**src/rtl/unlock_if.sv**
```systemverilog
// Status/control bundle between the access controller and the board I/O.
interface unlock_if;
  logic       check;
  logic       match;
  logic       open;
  logic       alarm;
  logic [1:0] tries_left;
  logic [6:0] seg;
  logic       r_led;
  logic       g_led;
  logic       b_led;

  modport slave (
    input  check, match,
    output open, alarm, tries_left, seg, r_led, g_led, b_led
  );

  modport master (
    output check, match,
    input  open, alarm, tries_left, seg, r_led, g_led, b_led
  );
endinterface

```
**src/rtl/unlock_ctrl.sv**
```systemverilog
// Open/deny decision, failed-attempt counting and timed lockout with a
// seconds countdown on one seven-segment digit plus status LED and alarm.
module unlock_ctrl #(
  parameter int unsigned TICK_DIV  = 1_000_000,
  parameter int unsigned MAX_TRIES = 3,
  parameter int unsigned OPEN_SEC  = 5,
  parameter int unsigned LOCK_SEC  = 9
) (
  input  logic     clk,
  input  logic     rst_n,
  unlock_if.slave  bus
);

  localparam int unsigned PW = (TICK_DIV > 2) ? $clog2(TICK_DIV) : 1;

  typedef enum logic [1:0] {
    S_IDLE    = 2'd0,
    S_OPEN    = 2'd1,
    S_LOCKOUT = 2'd2
  } state_t;

  state_t         state_q, state_d;
  logic [1:0]     fail_q, fail_d;
  logic [3:0]     timer_q, timer_d;
  logic [PW-1:0]  presc_q, presc_d;
  logic           check_q;
  logic           open_q, open_d;
  logic           alarm_q, alarm_d;
  logic [1:0]     tries_q, tries_d;
  logic [6:0]     seg_q, seg_d;
  logic           r_q, r_d;
  logic           g_q, g_d;
  logic           b_q, b_d;
  logic           att_c;
  logic           tick_c;
  logic [2:0]     fail_inc_c;

  // Digit 0..9 to active-high a..g pattern (bit0 = a).
  function automatic logic [6:0] seg_decode(input logic [3:0] d);
    case (d)
      4'd0:    seg_decode = 7'h3F;
      4'd1:    seg_decode = 7'h06;
      4'd2:    seg_decode = 7'h5B;
      4'd3:    seg_decode = 7'h4F;
      4'd4:    seg_decode = 7'h66;
      4'd5:    seg_decode = 7'h6D;
      4'd6:    seg_decode = 7'h7D;
      4'd7:    seg_decode = 7'h07;
      4'd8:    seg_decode = 7'h7F;
      4'd9:    seg_decode = 7'h6F;
      default: seg_decode = 7'h00;
    endcase
  endfunction

  // State register, counters and registered outputs.
  always_ff @(posedge clk or negedge rst_n) begin
    if (!rst_n) begin
      state_q <= S_IDLE;
      fail_q  <= 2'd0;
      timer_q <= 4'd0;
      presc_q <= '0;
      check_q <= 1'b1;
      open_q  <= 1'b0;
      alarm_q <= 1'b0;
      tries_q <= 2'(MAX_TRIES);
      seg_q   <= 7'h00;
      r_q     <= 1'b0;
      g_q     <= 1'b0;
      b_q     <= 1'b1;
    end else begin
      state_q <= state_d;
      fail_q  <= fail_d;
      timer_q <= timer_d;
      presc_q <= presc_d;
      check_q <= bus.check;
      open_q  <= open_d;
      alarm_q <= alarm_d;
      tries_q <= tries_d;
      seg_q   <= seg_d;
      r_q     <= r_d;
      g_q     <= g_d;
      b_q     <= b_d;
    end
  end

  // Next-state logic; outputs are derived from the next state so they
  // change on the same edge that takes the attempt or tick.
  always_comb begin
    state_d    = state_q;
    fail_d     = fail_q;
    timer_d    = timer_q;
    presc_d    = '0;
    att_c      = bus.check & ~check_q;
    tick_c     = (state_q != S_IDLE) && (presc_q == PW'(TICK_DIV - 1));
    fail_inc_c = {1'b0, fail_q} + 3'd1;

    case (state_q)
      S_IDLE: begin
        if (att_c) begin
          if (bus.match) begin
            state_d = S_OPEN;
            timer_d = 4'(OPEN_SEC);
            fail_d  = 2'd0;
          end else if (fail_inc_c < 3'(MAX_TRIES)) begin
            fail_d  = fail_inc_c[1:0];
          end else begin
            state_d = S_LOCKOUT;
            timer_d = 4'(LOCK_SEC);
            fail_d  = 2'd0;
          end
        end
      end
      S_OPEN, S_LOCKOUT: begin
        presc_d = tick_c ? '0 : PW'(presc_q + 1'b1);
        if (tick_c) begin
          if (timer_q == 4'd1) begin
            timer_d = 4'd0;
            state_d = S_IDLE;
          end else begin
            timer_d = timer_q - 4'd1;
          end
        end
      end
      default: state_d = S_IDLE;
    endcase

    // Every state entry restarts a full second.
    if (state_d != state_q) presc_d = '0;

    open_d  = (state_d == S_OPEN);
    alarm_d = (state_d == S_LOCKOUT);
    tries_d = 2'(MAX_TRIES) - fail_d;
    seg_d   = (state_d == S_IDLE) ? 7'h00 : seg_decode(timer_d);
    r_d     = 1'b0;
    g_d     = 1'b0;
    b_d     = 1'b0;
    case (state_d)
      S_OPEN:    g_d = 1'b1;
      S_LOCKOUT: r_d = (state_q != S_LOCKOUT) ? 1'b1 : (tick_c ? ~r_q : r_q);
      default:   b_d = 1'b1;
    endcase
  end

  assign bus.open       = open_q;
  assign bus.alarm      = alarm_q;
  assign bus.tries_left = tries_q;
  assign bus.seg        = seg_q;
  assign bus.r_led      = r_q;
  assign bus.g_led      = g_q;
  assign bus.b_led      = b_q;

endmodule

```
**src/flat_wrapper.sv**
```systemverilog
// flat-port wrapper written by rule: the top's interface ports become plain ports
module unlock_ctrl_flat 
#(
  parameter int unsigned TICK_DIV  = 1_000_000,
  parameter int unsigned MAX_TRIES = 3,
  parameter int unsigned OPEN_SEC  = 5,
  parameter int unsigned LOCK_SEC  = 9
)
  (clk, rst_n, bus_check, bus_match, bus_open, bus_alarm, bus_tries_left, bus_seg, bus_r_led, bus_g_led, bus_b_led);
  unlock_if bus_i ();
  input  logic clk;
  input  logic rst_n;
  input wire logic [$bits(bus_i.check)-1:0] bus_check;
  input wire logic [$bits(bus_i.match)-1:0] bus_match;
  output wire logic [$bits(bus_i.open)-1:0] bus_open;
  output wire logic [$bits(bus_i.alarm)-1:0] bus_alarm;
  output wire logic [$bits(bus_i.tries_left)-1:0] bus_tries_left;
  output wire logic [$bits(bus_i.seg)-1:0] bus_seg;
  output wire logic [$bits(bus_i.r_led)-1:0] bus_r_led;
  output wire logic [$bits(bus_i.g_led)-1:0] bus_g_led;
  output wire logic [$bits(bus_i.b_led)-1:0] bus_b_led;
  assign bus_i.check = bus_check;
  assign bus_i.match = bus_match;
  assign bus_open = bus_i.open;
  assign bus_alarm = bus_i.alarm;
  assign bus_tries_left = bus_i.tries_left;
  assign bus_seg = bus_i.seg;
  assign bus_r_led = bus_i.r_led;
  assign bus_g_led = bus_i.g_led;
  assign bus_b_led = bus_i.b_led;
  unlock_ctrl #(.TICK_DIV(TICK_DIV), .MAX_TRIES(MAX_TRIES), .OPEN_SEC(OPEN_SEC), .LOCK_SEC(LOCK_SEC)) u_core (.clk(clk), .rst_n(rst_n), .bus(bus_i));
endmodule
```
**config.mk**
```make
export PLATFORM = ihp-sg13g2
export DESIGN_NAME = unlock_ctrl_flat
export DESIGN_NICKNAME = d
export VERILOG_FILES = /design/src/rtl/unlock_if.sv /design/src/rtl/unlock_ctrl.sv /design/src/flat_wrapper.sv
export SDC_FILE = /design/constraint.sdc
export NUM_CORES = 1
export LEC_CHECK = 0
export ABC_AREA = 0
export BUFFER_PORTS_ARGS = -buffer_cell sg13g2_buf_2
export CORE_UTILIZATION = 40
export CTS_BUF_LIST = sg13g2_buf_8
export DETAILED_ROUTE_END_ITERATION = 10
export HOLD_SLACK_MARGIN = 0.08
export MAX_ROUTING_LAYER = Metal4
export SLEW_MARGIN = 20
export SYNTH_ARGS = -nofsm -noshare
export SYNTH_HDL_FRONTEND = slang
export SYNTH_SLANG_ARGS = --single-unit
```
**constraint.sdc**
```tcl
create_clock -name clk -period 3.88 [get_ports clk]
set_clock_uncertainty 0.15 [all_clocks]
set_input_delay 0 -clock clk [delete_from_list [all_inputs] [get_ports clk]]
set_output_delay 0 -clock clk [all_outputs]
set_load 0.1 [all_outputs]
```
**ihp-sg13g2_excerpts/config.mk**
```make
# From ihp-sg13g2/config.mk (excerpt)
# The design's config.mk overrides what is set with ?=.
export DONT_USE_CELLS += \
sg13g2_lgcp_1 \
sg13g2_sighold \
sg13g2_slgcp_1 \
sg13g2_dfrbp_2
export MIN_ROUTING_LAYER    ?= Metal2
export MAX_ROUTING_LAYER    ?= Metal5
```
**ihp-sg13g2_excerpts/tech.lef**
```lef
# From ihp-sg13g2/lef/sg13g2_tech.lef (excerpt)
LAYER Metal2
  TYPE ROUTING ;
  DIRECTION VERTICAL ;
  PITCH 0.48 ;
  WIDTH 0.20 ;
END Metal2
LAYER Metal3
  TYPE ROUTING ;
  DIRECTION HORIZONTAL ;
  PITCH 0.42 ;
  WIDTH 0.20 ;
END Metal3
LAYER Metal4
  TYPE ROUTING ;
  DIRECTION VERTICAL ;
  PITCH 0.48 ;
  WIDTH 0.20 ;
END Metal4
LAYER Metal5
  TYPE ROUTING ;
  DIRECTION HORIZONTAL ;
  PITCH 0.42 ;
  WIDTH 0.20 ;
END Metal5
# From ihp-sg13g2/lef/sg13g2_stdcell.lef (excerpt)
SITE CoreSite
  CLASS CORE ;
  SIZE 0.48 BY 3.78 ;
END CoreSite
```
**ihp-sg13g2_excerpts/setRC.tcl**
```tcl
# From ihp-sg13g2/setRC.tcl (excerpt)
# kohm/um and pF/um, for estimates until the routed wires are extracted.
set_layer_rc -layer Metal2 -resistance 2.53519E-03 -capacitance 1.69121E-04
set_layer_rc -layer Metal3 -resistance 1.54329E-03 -capacitance 1.82832E-04
set_layer_rc -layer Metal4 -resistance 6.31424E-04 -capacitance 1.66454E-04
set_layer_rc -layer Metal5 -resistance 6.84051E-04 -capacitance 8.57431E-05
set_wire_rc -signal -resistance 2.07259E-03 -capacitance 1.73072E-04
set_wire_rc -clock -resistance 2.48603E-03 -capacitance 1.44812E-04
```
**ihp-sg13g2_excerpts/cells.lib**
```liberty
/* An excerpt, not the whole library; the values are those that the flow read. Cells: for some kinds
   of gate, the type with the most instances after synthesis of run 1. Some cells of the worst setup
   path after synthesis of run 1 are included. Some of that path's arcs have their delay table, with
   only the index points near the path's slews and loads. Where several tables fit an arc's edges,
   the slowest sets its delay; tables that set no delay on this path are left out. Everything else
   is left out. */
/* ihp-sg13g2/lib/sg13g2_stdcell_typ_1p20V_25C.lib */
library (sg13g2_stdcell_typ_1p20V_25C) {
  delay_model : table_lookup;
  capacitive_load_unit (1,pf);
  leakage_power_unit : "1pW";
  time_unit : "1ns";
  voltage_unit : "1V";
  nom_temperature : 25;
  nom_voltage : 1.2;
  operating_conditions (sg13g2_stdcell_typ_1p20V_25C) {
    process : 1;
    temperature : 25;
    voltage : 1.2;
  }
  lu_table_template (TIMING_DELAY_7x7ds1) {
    variable_1 : input_net_transition;
    variable_2 : total_output_net_capacitance;
  }
  cell (sg13g2_and2_1) {
    area : 9.072;
    pin (X) {
      direction : "output";
      function : "(A*B)";
      timing () {
        related_pin : "B";
        timing_sense : positive_unate;
        timing_type : combinational;
        cell_rise (TIMING_DELAY_7x7ds1) {
          index_1 ("0.0186, 0.0966");
          index_2 ("0.001, 0.0234");
          values ( \
            "0.0708644, 0.139707", \
            "0.101782, 0.171414" \
          );
        }
      }
    }
    pin (A) {
      direction : "input";
      capacitance : 0.00254256;
    }
    pin (B) {
      direction : "input";
      capacitance : 0.00253612;
    }
  }
  cell (sg13g2_dfrbpq_1) {
    area : 48.9888;
    cell_leakage_power : 510.516;
    pin (Q) {
      direction : "output";
      function : "IQ";
      timing () {
        related_pin : "CLK";
        timing_sense : non_unate;
        timing_type : rising_edge;
        cell_rise (TIMING_DELAY_7x7ds1) {
          index_1 ("0.0186, 0.0966");
          index_2 ("0.108, 0.18, 0.3");
          values ( \
            "0.456284, 0.655461, 0.98727", \
            "0.494267, 0.693571, 1.02603" \
          );
        }
      }
    }
    pin (CLK) {
      direction : "input";
      capacitance : 0.00276968;
    }
    pin (D) {
      direction : "input";
      capacitance : 0.00141962;
    }
    pin (RESET_B) {
      direction : "input";
      capacitance : 0.00508666;
    }
    ff (IQ,IQN) {
      clear : "RESET_B'";
      clocked_on : "CLK";
      next_state : "D";
    }
  }
  cell (sg13g2_inv_8) {
    area : 18.144;
    pin (Y) {
      direction : "output";
      function : "!(A)";
      timing () {
        related_pin : "A";
        timing_sense : negative_unate;
        timing_type : combinational;
        cell_fall (TIMING_DELAY_7x7ds1) {
          index_1 ("0.0186, 0.0966");
          index_2 ("0.001, 0.1872, 0.312");
          values ( \
            "0.0159371, 0.0723144, 0.107146", \
            "0.0310848, 0.117886, 0.155919" \
          );
        }
      }
    }
    pin (A) {
      direction : "input";
      capacitance : 0.0224507;
    }
  }
  cell (sg13g2_mux2_1) {
    area : 18.144;
    pin (X) {
      direction : "output";
      function : "(!S*A0)+(S*A1)";
      timing () {
        related_pin : "S";
        timing_sense : negative_unate;
        timing_type : combinational;
        when : "(A0 * !A1)";
        cell_rise (TIMING_DELAY_7x7ds1) {
          index_1 ("0.0186, 0.0966, 0.174, 0.3294");
          index_2 ("0.001, 0.0234");
          values ( \
            "0.115562, 0.184804", \
            "0.148863, 0.218209", \
            "0.169573, 0.238893", \
            "0.198968, 0.268352" \
          );
        }
      }
    }
    pin (A0) {
      direction : "input";
      capacitance : 0.00278055;
    }
    pin (A1) {
      direction : "input";
      capacitance : 0.00288461;
    }
    pin (S) {
      direction : "input";
      capacitance : 0.00505031;
    }
  }
  cell (sg13g2_nand2_1) {
    area : 7.2576;
    cell_leakage_power : 81.2456;
    pin (Y) {
      direction : "output";
      function : "!(A*B)";
    }
    pin (A) {
      direction : "input";
      capacitance : 0.00288593;
    }
    pin (B) {
      direction : "input";
      capacitance : 0.00297812;
    }
  }
  cell (sg13g2_nand4_1) {
    area : 10.8864;
    pin (Y) {
      direction : "output";
      function : "!(A*B*C*D)";
      timing () {
        related_pin : "D";
        timing_sense : negative_unate;
        timing_type : combinational;
        cell_fall (TIMING_DELAY_7x7ds1) {
          index_1 ("0.0966, 0.174, 0.3294");
          index_2 ("0.001, 0.0234");
          values ( \
            "0.108794, 0.289985", \
            "0.1265, 0.313436", \
            "0.15249, 0.354015" \
          );
        }
      }
    }
    pin (A) {
      direction : "input";
      capacitance : 0.00287103;
    }
    pin (B) {
      direction : "input";
      capacitance : 0.00301034;
    }
    pin (C) {
      direction : "input";
      capacitance : 0.00302907;
    }
    pin (D) {
      direction : "input";
      capacitance : 0.00299934;
    }
  }
  cell (sg13g2_nor2_1) {
    area : 7.2576;
    cell_leakage_power : 82.9235;
    pin (Y) {
      direction : "output";
      function : "!(A+B)";
    }
    pin (A) {
      direction : "input";
      capacitance : 0.00304068;
    }
    pin (B) {
      direction : "input";
      capacitance : 0.00291906;
    }
  }
  cell (sg13g2_nor4_1) {
    area : 10.8864;
    pin (Y) {
      direction : "output";
      function : "!(A+B+C+D)";
      timing () {
        related_pin : "D";
        timing_sense : negative_unate;
        timing_type : combinational;
        cell_rise (TIMING_DELAY_7x7ds1) {
          index_1 ("0.174, 0.3294, 0.6408");
          index_2 ("0.001, 0.0234");
          values ( \
            "0.114737, 0.393262", \
            "0.142229, 0.450934", \
            "0.181979, 0.553765" \
          );
        }
      }
    }
    pin (A) {
      direction : "input";
      capacitance : 0.00298675;
    }
    pin (B) {
      direction : "input";
      capacitance : 0.003003;
    }
    pin (C) {
      direction : "input";
      capacitance : 0.00297233;
    }
    pin (D) {
      direction : "input";
      capacitance : 0.00283259;
    }
  }
}
```
---- Word level (Yosys, flattened, before mapping) ----
Memory sizes are Yosys's and may differ from the RTL's.
Index checks and enable logic that the tools add are counted.
W data, S select, Z words.
cells by class
  order comparisons ....................... 1
  equality and inequality tests ........... 9
  add/subtract/negate cells ............... 4
  reduce and logical (&&, ||, !) cells .... 6
  muxes and demuxes ....................... 25
  bitwise logic cells ..................... 3
operators with widths
  cell                     count
  $mux W20                 3
  $add A20 B1 Y20 const B  1
  $eq A20 B20 Y1 const B   1
  $mux W4                  5
  $mux W2                  9
  $pmux W4 S2              1
  $mux W7                  1
  $mux W1                  5
  $eq A2 B1 Y1 const B     2
  $eq A2 B2 Y1 const B     2
  $eq A4 B1 Y1 const B     1
  $logic_not A2 Y1         2
  $pmux W2 S2              1
  $reduce_or A2 Y1         2
  $sub A4 B1 Y4 const B    1
  $add A2 B1 Y3 const B    1
  $lt A3 B2 Y1 const B     1
  $ne A3 B3 Y1 const B     1
  $ne A2 B2 Y1             1
  $ne A2 B2 Y1 const B     1
  $not A1 Y1               2
  $reduce_bool A2 Y1       1
  $sub A2 B2 Y2 const A    1
  $and A1 B1 Y1            1
  $logic_and A1 B1 Y1      1
storage, ports and cells
  input port bits ......................... 4
  output and inout bits ................... 14
  ROM bits ................................ 112
  logic and storage cells ................. 61
  register bits ........................... 43
  memories ................................ 1
memories
  name              words  width  rd ports  clocked after Yosys merged registers in  wr ports  line               text
  (name not given)  16     7      1         0                                        0         unlock_ctrl.sv:40  case (d)

---- Depth between registers and ports, before layout ----
Gate-level depths: netlist of run 1.
  word-level depth ........................ 9
  depth in mapped cells ................... 9
  depth with buffers taken out ............ 9

---- Least setup slack after synthesis of run 1 ----
No wires, ideal clock.
  kind .................................... flip-flop to flip-flop
  start ................................... reg u_core.bus.g_led (netlist name)
  end ..................................... reg u_core.seg_q[4], in the netlist u_core.bus.seg[4]
  buffers on the path ..................... 1
  arrival time ............................ 1.667 ns
  clock period less this slack ............ 1.936 ns
  path slack .............................. 1.944 ns
  stages on the path, launching flop included .. 10
  setup time .............................. 0.119 ns
  required time ........................... 3.611 ns
  path through ............................ dfrbpq_1 > xnor2_1 > nor4_1 > nand4_1 > mux2_1 > and2_1 > buf_8 > inv_8 > o21ai_1 > and3_1
RTL lines
  what                  line               text
  end signal, assigned  unlock_ctrl.sv:79  seg_q <= seg_d;
  end, declared         unlock_ctrl.sv:30  logic [6:0] seg_q, seg_d;

---- Worst setup path after layout of run 1 ----
  start ................................... reg u_core.presc_q[0]
  end ..................................... reg u_core.seg_q[3], in the netlist u_core.bus.seg[3]
between the ends
  word-level cells in the longest chain between the ends .. 6
  elaborated cells between the ends (all ways) .. 9
  classes of those cells .................. 1 x eq/ne; 5 x mux; 2 x reduce/logical; 1 x memory
RTL lines
  what                                                       line                text
  start, declared                                            unlock_ctrl.sv:25   logic [PW-1:0] presc_q, presc_d;
  start signal, assigned                                     unlock_ctrl.sv:74   presc_q <= presc_d;
  $eq A20 B20 Y1 *                                           unlock_ctrl.sv:94   tick_c = (state_q != S_IDLE) && (presc_q == PW'(TICK_DIV - 1));
  $logic_and A1 B1 Y1 *                                      unlock_ctrl.sv:94
  $mux W4 / $mux W2 (equally long branches)                  unlock_ctrl.sv:115  if (tick_c) begin
  $pmux W4 S2 / $pmux W2 S2 (equally long branches)          unlock_ctrl.sv:97   case (state_q)
  $mem_v2 Z16 W7 / $logic_not A2 Y1 (equally long branches)  -
  $mux W7 *                                                  unlock_ctrl.sv:133  seg_d = (state_d == S_IDLE) ? 7'h00 : seg_decode(timer_d);
  net u_core.seg_d[3]                                        unlock_ctrl.sv:30
The timed path passes the listed nets; every way through them passes the cells marked *.
A chain may end at the register's enable or synchronous reset.

---- The excerpt's cells in the synthesized netlist of run 1 ----
cells by type
  cell type                      count  area of all instances (um^2)
  dfrbpq_1                       40     1959.6
  nor2_1                         25     181.4
  nand2_1                        17     123.4
  nand4_1                        8      87.1
  and2_1                         8      72.6
  nor4_1                         5      54.4
  mux2_1                         2      36.3
  inv_8                          1      18.1
  types not in the excerpt (25)  96     1083.1
  total                          202    3616.0

---- Cell delays on the worst setup path before layout of run 1 ----
No wires, ideal clock.
start of the path
  kind .................................... flip-flop to flip-flop
  launch clock arrival .................... 0.0000 ns
arcs
  cell type  pins    transitions  input slew (ns)  fanout  output load (pF)  cell delay (ns)
  dfrbpq_1   CLK->Q  rise->rise   0.0000           6       0.1171            0.4724
  xnor2_1    A->Y    rise->fall   0.4788           9       0.0257            0.3174
  nor4_1     D->Y    fall->rise   0.2226           1       0.0031            0.1506
  nand4_1    D->Y    rise->fall   0.1418           1       0.0050            0.1521
  mux2_1     S->X    fall->rise   0.1107           2       0.0057            0.1672
  and2_1     B->X    rise->rise   0.0427           1       0.0087            0.1042
  buf_8      A->X    rise->rise   0.0496           7       0.0470            0.0890
  inv_8      A->Y    rise->fall   0.0378           5       0.0133            0.0239
  o21ai_1    A2->Y   fall->rise   0.0148           1       0.0026            0.0681
  and3_1     C->X    rise->rise   0.0661           1       0.0014            0.1220
at the end point
  arrival time ............................ 1.6669 ns
  required time ........................... 3.6109 ns
  path slack .............................. 1.9440 ns

==> impl_metrics.json, run 1 <==
{
  "r2r_end": "u_core.bus.seg[3]$_DFF_PN0_",
  "first_global_vias": 1448,
  "fanout_violations": 0,
  "worst_ir_drop_vdd_v": 0.00270,
  "antenna_cells_inserted": 0,
  "worstMarginPinSlew_ps": 305,
  "worst_hold_startpoint": "bus_check",
  "finalHoldWorstSlack_ps": 151,
  "residual_antenna_violating_net_count_after_detailed_routing": 0,
  "cap_viol_max_count": 0,
  "critPathKind": "flop to flop",
  "clk_transition_reported_paths_ps": 30,
  "setup_slack_after_placement_ps": 2080,
  "yosys_warnings": 1,
  "clk-insertion-delay-late_ps": 170,
  "cp_data_required_time_ps": 3760,
  "cts_hold_buf": 3,
  "timing.critical_path.to_type": "flop",
  "detail_route.wirelength_um": 4910,
  "detailed_place.area_mm2": 0.00376,
  "tns_ps": 0,
  "std_cell_rows": 24,
  "ys_seq_elements": 40,
  "grtUsageTotal_pct": 6.11,
  "worst_setup_path_start_kind": "flop",
  "mean_number_of_vias_per_cell": 5.82,
  "final-max-slew-violation-count": 0,
  "wl_per_cell_um": 21.0,
  "timing.critical_path.fanout_max": 7,
  "placement.io_buffers": 17,
  "metal2_length_um": 2660,
  "part_of_the_power_in_combinational_logic_pct": 30.0,
  "numClockSinks": 40,
  "floorplan.die.width_um": 130,
  "stdcell_area_mm2": 0.00402,
  "syn_inst": 202,
  "power.internal_mw": 0.974,
  "final_core_utilization_pct": 46.9,
  "cts_root_buf": "sg13g2_buf_8",
  "design.die.area_mm2": 0.0169,
  "reg2reg_depth": 7,
  "routed-via-count": 1361,
  "area_growth_syn_to_layout_pct": 11.2,
  "detail_route.drc_violations": 0,
  "grt_max_degree": 9,
  "arrival_ps": 1680,
  "rsz0062_at_grt": "no",
  "final-hold-violation-count": 0,
  "initial_core_utilization_pct": 42.2,
  "worst_hold_path_type": "input pin to flop",
  "grt_pass1_wl_um": 8280,
  "routed-wl-metal4_um": 36,
  "timing.hold.worst_path_depth": 3,
  "power_frac_clock_pct": 19.0,
  "layout_commonest_cell": "sg13g2_dfrbpq_1",
  "time_the_final_worst_path_needs_with_i_o_delays_and_setup_ps": 1800,
  "distinct_cell_type_count_of_the_synthesized_netlist": 33,
  "switching_share_pct": 31.4,
  "final-setup-viol-count": 0,
  "timing.hold.worst_endpoint": "u_core.check_q$_DFF_PN1_",
  "highest-signal-layer": "Metal4",
  "synth.net_count": 206,
  "postcts_setup_bufs": 0,
  "p_leak_nw": 303,
  "power.sequential.fraction_pct": 51.1,
  "detail_route.iter0.violations": 71,
  "overflow": 0,
  "floorplan.die.height_um": 130,
  "number_of_nets_in_the_layout": 240,
  "top_level_ports": 18,
  "tap_cells": 0,
  "detailedRoute.firstPassIterationCount": 4,
  "dp_hpwl_um": 3660,
  "coreArea_mm2": 0.00858,
  "worst_slew_margin_rel_pct": 87.8,
  "cts.repair.resized": 0,
  "htreeDepth": 3,
  "most-common-layout-cells": "40 x sg13g2_dfrbpq_1, 25 x sg13g2_nor2_1, 17 x sg13g2_nand2_1, 17 x sg13g2_buf_2, 13 x sg13g2_inv_1",
  "syn-cell-area_mm2": 0.00362,
  "total_switching_power_mw": 0.445,
  "final.period_utilization_pct": 46.5,
  "antenna_violations_before_repair": 0,
  "synth_ff_type": "sg13g2_dfrbpq_1",
  "power.density_mw_per_mm2": 353,
  "finalWorstSetupSlack_ps": 2080,
  "cts_tree": "built",
  "ys_seq_area_share_pct": 54.2,
  "timing.reg2reg.setup_slack_ps": 2080,
  "reg2reg_from": "u_core.presc_q[0]$_DFF_PN0_",
  "status": "finished, final reports clean",
  "drive_above_1_share_pct": 17.1,
  "synthesis.area_per_instance_um2": 17.9,
  "routed_wl_metal3_um": 2210,
  "fillerInstances": 515,
  "max_clock_freq_mhz": 554,
  "cts_made_buffers": 9,
  "cts_buffer_depth": 2,
  "gp_routability_congestion": 0.582
}
flip-flops by register name (all words and copies together), names as in the netlist, 2 cells and up:
register	flops
u_core.timer_q	4
u_core.fail_q	2
u_core.presc_q	20
u_core.bus.tries_left	2
u_core.bus.seg	7
power by group through the flow:
stage	logic [mW]	clock network (mW)	registers (mW)
floorplan	0.232	0	0.844
global placement	0.427	0	0.728
detailed placement	0.429	0	0.729
CTS	0.432	0.278	0.725
global route	0.459	0.294	0.733
finish	0.425	0.270	0.725
cells in the mapped netlist, drive strengths merged, types with 7 or more instances:
cell	count	area share (%)
dfrbpq	40	54
nor2	27	5.6
nand2	17	3.4
inv	15	2.7
xnor2	12	4.8
xor2	10	4.0
nand2b	9	2.4
nand3	9	2.3
and2	8	2.0
nand4	8	2.4
o21ai	8	2.0
nor4	7	2.7
through the flow:
stage	instances	power (mW)
after detailed placement	222	1.16
final	234	1.42
after global placement	222	1.16
after floorplan	202	1.08
after global routing	234	1.49
after CTS	234	1.43
cell families (layout without fill, tap and decap cells):
logic type / count (synthesis) / count (layout) / share of synthesized area [%]
compound gates: 15 / 15 / 4.26
xor+xnor: 22 / 22 / 8.83
buf+inv: 19 / 51 / 4.37
flops: 40 / 40 / 54.2
mux: 5 / 5 / 2.66
simple gates: 101 / 101 / 25.7
worst max-delay path, stage by stage (launching register included):
cell,delay (ps)
sg13g2_dfrbpq_1,220
sg13g2_nand4_1,300
sg13g2_nor2_2,190
sg13g2_nand4_1,130
sg13g2_mux2_1,170
sg13g2_and2_1,230
sg13g2_a21oi_2,110
sg13g2_nor4_1,150
metal layers:
metal   global-route usage (%)  vias up
Metal2                    10.8      587
Metal1                       -      770
Metal5                       -        -
Metal3                    7.19        4
Metal4                       0        0
final cells by class:
class	count	area [um^2]	share of cell area [%]
clock buffers	9	212	5.28
repair buffers	27	254	6.32
inverters	15	96.2	2.39
flip-flops and latches	40	1960	48.7
multi-input cells	143	1500	37.3
worst max path at each step:
stage / from / to / slack (ps) / cells past startpoint
floorplan: u_core.bus.g_led$_DFF_PN0_ / u_core.bus.seg[4]$_DFF_PN0_ / 1940 / 9
detailed placement: u_core.presc_q[0]$_DFF_PN0_ / u_core.bus.seg[3]$_DFF_PN0_ / 2080 / 7
finish: u_core.presc_q[0]$_DFF_PN0_ / u_core.bus.seg[3]$_DFF_PN0_ / 2080 / 7
global route: u_core.presc_q[0]$_DFF_PN0_ / u_core.bus.seg[6]$_DFF_PN0_ / 1920 / 7
global placement: u_core.presc_q[0]$_DFF_PN0_ / u_core.bus.seg[3]$_DFF_PN0_ / 2100 / 7
CTS: u_core.presc_q[0]$_DFF_PN0_ / u_core.bus.seg[3]$_DFF_PN0_ / 2070 / 7
Note: power is estimated with default switching activity, not from simulation.
==> run 2, diff against run 1 <==
Settings changed: ABC_AREA 0 to 1.
Clock period 3.88 ns to 1.53 ns, I/O delays scaled along.
==> impl_metrics.json, run 2 <==
{
  "final-setup-viol-count": 16,
  "drive_above_1_share_pct": 28.7,
  "synth_ff_type": "sg13g2_dfrbpq_1",
  "p_leak_nw": 245,
  "wl_per_cell_um": 18.3,
  "residual_antenna_violating_net_count_after_detailed_routing": 0,
  "design.die.area_mm2": 0.0163,
  "cts_root_buf": "sg13g2_buf_8",
  "worst_path_largest_cell_delay_ps": 190,
  "top_level_ports": 18,
  "detail_route.iter0.violations": 102,
  "cts_buffer_depth": 2,
  "worst_setup_path_start_kind": "flop",
  "ys_seq_area_share_pct": 57.0,
  "gp_routability_congestion": 0.588,
  "tap_cells": 0,
  "finalWorstSetupSlack_ps": -282,
  "cts_tree": "built",
  "time_the_final_worst_path_needs_with_i_o_delays_and_setup_ps": 1810,
  "cts_made_buffers": 9,
  "mean_number_of_vias_per_cell": 5.00,
  "floorplan.die.width_um": 128,
  "clk_transition_reported_paths_ps": 30,
  "worst_hold_path_type": "input pin to flop",
  "worst_slew_margin_rel_pct": 90.3,
  "placement.io_buffers": 17,
  "largest_register_ffs": 20,
  "timing.critical_path.max_delay_family": "simple AND/OR/NAND/NOR gates",
  "post-synth-top-area-cell": "sg13g2_dfrbpq_1",
  "syn-cell-area_mm2": 0.00344,
  "initial_core_utilization_pct": 41.1,
  "htreeDepth": 3,
  "detail_route.wirelength_um": 6490,
  "yosys_warnings": 1,
  "routed-via-count": 1775,
  "power.density_mw_per_mm2": 791,
  "syn_inst": 222,
  "distinct_cell_type_count_of_the_synthesized_netlist": 23,
  "stdcell_area_mm2": 0.00485,
  "overflow": 0,
  "final-max-slew-violation-count": 0,
  "fanout_violations": 0,
  "first_global_vias": 1962,
  "critical_path_buf_inv_count": 4,
  "routed-wl-metal4_um": 158,
  "status": "complete, but fails checks",
  "rsz0062_at_grt": "yes",
  "max_clock_freq_mhz": 552,
  "netlist.area_leader.share_pct": 57.0,
  "antenna_violations_before_repair": 0,
  "final.period_utilization_pct": 118,
  "routed_wl_metal3_um": 2240,
  "power.sequential.fraction_pct": 46.7,
  "floorplan.die.height_um": 128,
  "switching_share_pct": 33.2,
  "synthesis.area_per_instance_um2": 15.5,
  "timing.critical_path.fanout_max": 3,
  "arrival_ps": 1720,
  "detailed_place.area_mm2": 0.00412,
  "power.internal_mw": 2.56,
  "layout_commonest_cell": "sg13g2_buf_1",
  "dp_hpwl_um": 4170,
  "numClockSinks": 40,
  "cap_viol_max_count": 0,
  "metal2_length_um": 4090,
  "ys_seq_elements": 40,
  "detailedRoute.firstPassIterationCount": 4,
  "cp_data_required_time_ps": 1440,
  "finalHoldWorstSlack_ps": 156,
  "violated_checks": "setup timing",
  "crit_path_max_delay_cell_type": "sg13g2_dfrbpq_2",
  "grtUsageTotal_pct": 8.88,
  "total_switching_power_mw": 1.27,
  "coreArea_mm2": 0.00836,
  "worst_path_most_repeated_cell": "sg13g2_nand2_2",
  "worst_ir_drop_vdd_v": 0.00588,
  "power_frac_clock_pct": 19.4,
  "grt_pass1_wl_um": 11400,
  "synth_most_common_cell": "sg13g2_nor2_1",
  "grt_max_degree": 9,
  "clk-insertion-delay-late_ps": 180,
  "yosys-top-cells-area": "sg13g2_dfrbpq_1 57%, sg13g2_nor2_1 8.7%, sg13g2_nor3_1 6.1%",
  "critPathKind": "flop to flop",
  "tns_ps": -3460,
  "part_of_the_power_in_combinational_logic_pct": 33.9,
  "synth.net_count": 226,
  "antenna_cells_inserted": 0,
  "timing.critical_path.to_type": "flop",
  "worstMarginPinSlew_ps": 242,
  "final-hold-violation-count": 0,
  "crit_chain": "nand2_2 > nor3_2 > buf_2 > nand2_2 > inv_2 > nand2_2 > inv_2 > nand2b_1 > nand2b_1 > nor2b_1 > nor2_1 > o21ai_1 > nand3_1 > buf_2 > xnor2_1 > nor2b_1",
  "area_growth_syn_to_layout_pct": 41.0,
  "number_of_nets_in_the_layout": 354,
  "largest_register_by_flop_count": "u_core.presc_q",
  "detail_route.drc_violations": 0,
  "post_synth_most_frequent_cells": "41 x sg13g2_nor2_1, 40 x sg13g2_dfrbpq_1, 38 x sg13g2_inv_1",
  "std_cell_rows": 24,
  "most-common-layout-cells": "83 x sg13g2_buf_1, 39 x sg13g2_inv_1, 35 x sg13g2_dfrbpq_1, 31 x sg13g2_buf_2, 30 x sg13g2_nor2_1"
}
## run 2: cell types whose count changed after synthesis, sizes merged, moves of 4 or more
| cell | before | now |
|---|---|---|
| inv | 15 | 39 |
| nor3 | 4 | 27 |
| nor2 | 27 | 43 |
| xnor2 | 12 | 1 |
| xor2 | 10 | 0 |
| nor2b | 3 | 12 |
| nand2 | 17 | 24 |
| and2 | 8 | 2 |
| mux2 | 5 | 0 |
| nand2b | 9 | 4 |
| nor4 | 7 | 2 |
| nand4 | 8 | 4 |
## run 2: layout make-up
class	count	area [um^2]
Fill cell	473	3510
Sequential cell	40	1970
Multi-Input combinational cell	141	1410
Timing Repair Buffer	119	980
Inverter	39	236
Clock buffer	9	212
Clock inverter	7	38.1
## run 2: repair_timing
item	CTS	global route
pin swaps	6	20
cloned	0	0
setup buffers	58	11
hold endpoints to repair	14	0
hold buffers	3	0
resized for setup	19	29
setup endpoints to repair	14	25
## run 2: power by group through the flow
stage | registers, mW | logic (mW) | clock network [mW]
2_1_floorplan | 2.09 | 0.577 | 0
3_3_place_gp | 1.80 | 1.17 | 0
3_5_place_dp | 1.80 | 1.19 | 0
4_1_cts | 1.79 | 1.26 | 0.753
5_1_grt | 1.81 | 1.40 | 0.798
6_report | 1.79 | 1.30 | 0.742
## run 2: stage by stage
step | util, % | power, mW | setup slack [ps] | cells
2_1_floorplan | - | 2.67 | -182 | 222
3_3_place_gp | 49.2 | 2.97 | -159 | 303
3_5_place_dp | 49.2 | 2.99 | -189 | 303
4_1_cts | 58.8 | 3.80 | -173 | 380
5_1_grt | 58.0 | 4.01 | -415 | 355
6_report | 58.0 | 3.83 | -282 | 355
## run 2: logic make-up after synthesis
| kind of cell | Yosys count | share of synthesized area, % |
|---|---|---|
| AOI/OAI and AO/OA | 14 | 3.85 |
| buffers and inverters | 41 | 6.97 |
| xor gates and xnor gates | 1 | 0.422 |
| and+or+nand+nor | 126 | 31.7 |
| DFF | 40 | 57.0 |
## run 2: worst min-delay path, delay by kind of cell
kind	cells	cell delay (ps)
buffers and inverters	3	460
## run 2: per-layer routing
metal | part of all wire [%] | vias up | global-route usage (%)
Metal3 | 35 | 26 | 8.25
Metal4 | 2.4 | 0 | 0.648
Metal5 | 0 | - | -
Metal2 | 63 | 754 | 17.9
Metal1 | - | 995 | -
## run 2: path summary, 6_finish.rpt
kind	depth (start not counted)	to	start	slack (ps)
min in group asynchronous	2	u_core.bus.seg[4]$_DFF_PN0_	rst_n	260
setup / recovery	16	u_core.bus.seg[0]$_DFF_PN0_	u_core.presc_q[1]$_DFF_PN0_	-280
max in group asynchronous	4	u_core.presc_q[10]$_DFF_PN0_	rst_n	510
hold / removal	3	u_core.check_q$_DFF_PN1_	bus_check	160
setup reg to reg	16	u_core.bus.seg[0]$_DFF_PN0_	u_core.presc_q[1]$_DFF_PN0_	-280
hold reg to reg	2	u_core.bus.r_led$_DFFE_PN0P_	u_core.bus.r_led$_DFFE_PN0P_	160
==> run 3, diff against run 2 <==
Settings changed: CELL_PAD_IN_SITES_DETAIL_PLACEMENT set to 1, CELL_PAD_IN_SITES_GLOBAL_PLACEMENT set to 1, PLACE_DENSITY_LB_ADDON set to 0.1, REMOVE_ABC_BUFFERS set to 1.
==> impl_metrics.json, run 3 (synthesis gave the netlist of run 2 again) <==
{
  "residual_antenna_violating_net_count_after_detailed_routing": 0,
  "grt_pass1_wl_um": 11100,
  "routed-wl-metal4_um": 56,
  "htreeDepth": 3,
  "worst_hold_path_type": "flop to flop",
  "detail_route.drc_violations": 0,
  "routed_wl_metal3_um": 2460,
  "crit_chain": "inv_8 > nor3_2 > buf_2 > nand2_2 > inv_2 > buf_1 > buf_1 > buf_1 > buf_1 > buf_1 > buf_1 > buf_1 > buf_1 > buf_2 > buf_2 > buf_1 > buf_1 > buf_2 > nor2_1 > nor3_1",
  "rsz0062_at_grt": "yes",
  "antenna_cells_inserted": 0,
  "floorplan.die.height_um": 128,
  "clk-insertion-delay-late_ps": 170,
  "number_of_nets_in_the_layout": 345,
  "cts_made_buffers": 9,
  "layout_commonest_cell": "sg13g2_buf_1",
  "fillerInstances": 591,
  "most-common-layout-cells": "75 x sg13g2_buf_1, 37 x sg13g2_dfrbpq_1, 34 x sg13g2_nor2_1, 31 x sg13g2_inv_1, 30 x sg13g2_buf_2",
  "design.die.area_mm2": 0.0163,
  "cts_tree": "built",
  "std_cell_rows": 24,
  "finalWorstSetupSlack_ps": -285,
  "timing.hold.worst_path_depth": 2,
  "routed-via-count": 1752,
  "final-hold-violation-count": 0,
  "placement.io_buffers": 17,
  "dp_hpwl_um": 4760,
  "status": "complete, but fails checks",
  "final-max-slew-violation-count": 0,
  "max_clock_freq_mhz": 551,
  "largest_register_ffs": 20,
  "cts_buffer_depth": 2,
  "worst_path_most_repeated_cell": "sg13g2_buf_1",
  "coreArea_mm2": 0.00836,
  "timing.critical_path.to_type": "flop",
  "worst_ir_drop_vdd_v": 0.00835,
  "numClockSinks": 40,
  "wl_per_cell_um": 20.9,
  "detailedRoute.firstPassIterationCount": 4,
  "worst_setup_path_start_kind": "flop",
  "worstMarginPinSlew_ps": 234,
  "reg2reg_depth": 20,
  "power.density_mw_per_mm2": 796,
  "grtUsageTotal_pct": 8.66,
  "time_the_final_worst_path_needs_with_i_o_delays_and_setup_ps": 1810,
  "largest_register_by_flop_count": "u_core.presc_q",
  "timing.critical_path.fanout_max": 2,
  "fanout_violations": 0,
  "crit_path_max_delay_cell_type": "sg13g2_dfrbpq_2",
  "cap_viol_max_count": 0,
  "total_power_mw": 3.74,
  "gp_routability_congestion": 0.571,
  "mean_number_of_vias_per_cell": 5.17,
  "finalHoldWorstSlack_ps": 160,
  "worst_path_largest_cell_delay_ps": 220,
  "detail_route.wirelength_um": 7080,
  "first_global_vias": 1846,
  "initial_core_utilization_pct": 41.1,
  "critPathKind": "flop to flop",
  "final-setup-viol-count": 16,
  "clk_transition_reported_paths_ps": 30,
  "violated_checks": "setup timing",
  "drive_above_1_share_pct": 26.8,
  "cts_root_buf": "sg13g2_buf_8",
  "final.period_utilization_pct": 119,
  "tap_cells": 0,
  "detail_route.iter0.violations": 73,
  "worst_slew_margin_rel_pct": 90.7,
  "multiInputGateArea_mm2": 0.00138,
  "overflow": 0,
  "top_level_ports": 18,
  "cp_data_required_time_ps": 1420,
  "p_leak_nw": 221,
  "grt_max_degree": 9,
  "floorplan.die.width_um": 128,
  "arrival_ps": 1700,
  "metal2_length_um": 4560,
  "antenna_violations_before_repair": 0,
  "area_growth_syn_to_layout_pct": 36.7,
  "area.sequential_mm2": 0.00197
}
## run 3: cell types whose count changed in the layout (fill, tap and decap cells not counted), moves of 4 or more
cell / before / now
sg13g2_buf_1: 83 / 75
sg13g2_nor2_2: 13 / 9
sg13g2_nor2_1: 30 / 34
sg13g2_inv_1: 39 / 31
## run 3: final timing paths
path | startpoint | to | slack [ps]
setup reg to reg | u_core.presc_q[2]$_DFF_PN0_ | u_core.presc_q[5]$_DFF_PN0_ | -280
setup / recovery | u_core.presc_q[2]$_DFF_PN0_ | u_core.presc_q[5]$_DFF_PN0_ | -280
max in group asynchronous | rst_n | u_core.bus.seg[5]$_DFF_PN0_ | 510
min in group asynchronous | rst_n | u_core.bus.seg[2]$_DFF_PN0_ | 270
hold reg to reg | u_core.bus.r_led$_DFFE_PN0P_ | u_core.bus.r_led$_DFFE_PN0P_ | 160
hold / removal | u_core.bus.r_led$_DFFE_PN0P_ | u_core.bus.r_led$_DFFE_PN0P_ | 160
## run 3: cell type report
| cell class | instances | area share [%] |
|---|---|---|
| clock buffers | 9 | 4.52 |
| flip-flops and latches | 40 | 41.8 |
| inverters | 39 | 5.06 |
| repair buffers | 110 | 19.2 |
| multi-input cells | 141 | 29.4 |
## run 3: power by group
| part | total, mW | switching (mW) | internal (mW) |
|---|---|---|---|
| clock network | 0.708 | 0.276 | 0.431 |
| logic | 1.25 | 0.907 | 0.343 |
| registers | 1.78 | 0.0606 | 1.72 |
| total | 3.74 | 1.24 | 2.50 |
## run 3: what timing repair did
item	CTS	global route
pin swaps	9	12
gates resized for setup	15	35
hold endpoints to repair	10	0
endpoints found under the setup margin	14	24
gates cloned	0	0
hold buffers	3	0
setup buffers	17	11
## run 3: layer usage
metal,part of all wire [%],global-route usage [%]
Metal5,0,-
Metal4,0.79,0
Metal3,35,8.70
Metal2,64,17.3
## run 3: through the flow
step | area [um^2] | std cells | setup TNS [ps] | setup WS, ps | util (%)
after floorplan | 3420 | 220 | -12160 | -758 | -
after global placement | 4050 | 302 | -2040 | -214 | 48.5
after detailed placement | 4050 | 302 | -2720 | -275 | 48.5
after CTS | 4490 | 331 | -2590 | -257 | 53.8
after global routing | 4700 | 339 | -5790 | -440 | 56.2
final | 4700 | 339 | -3450 | -285 | 56.2
## run 3: worst max-delay path, delay by kind of cell (launching register included)
family        cells  cell delay, ps
buf+inv          16            1050
simple gates      4             260
flops             1             220
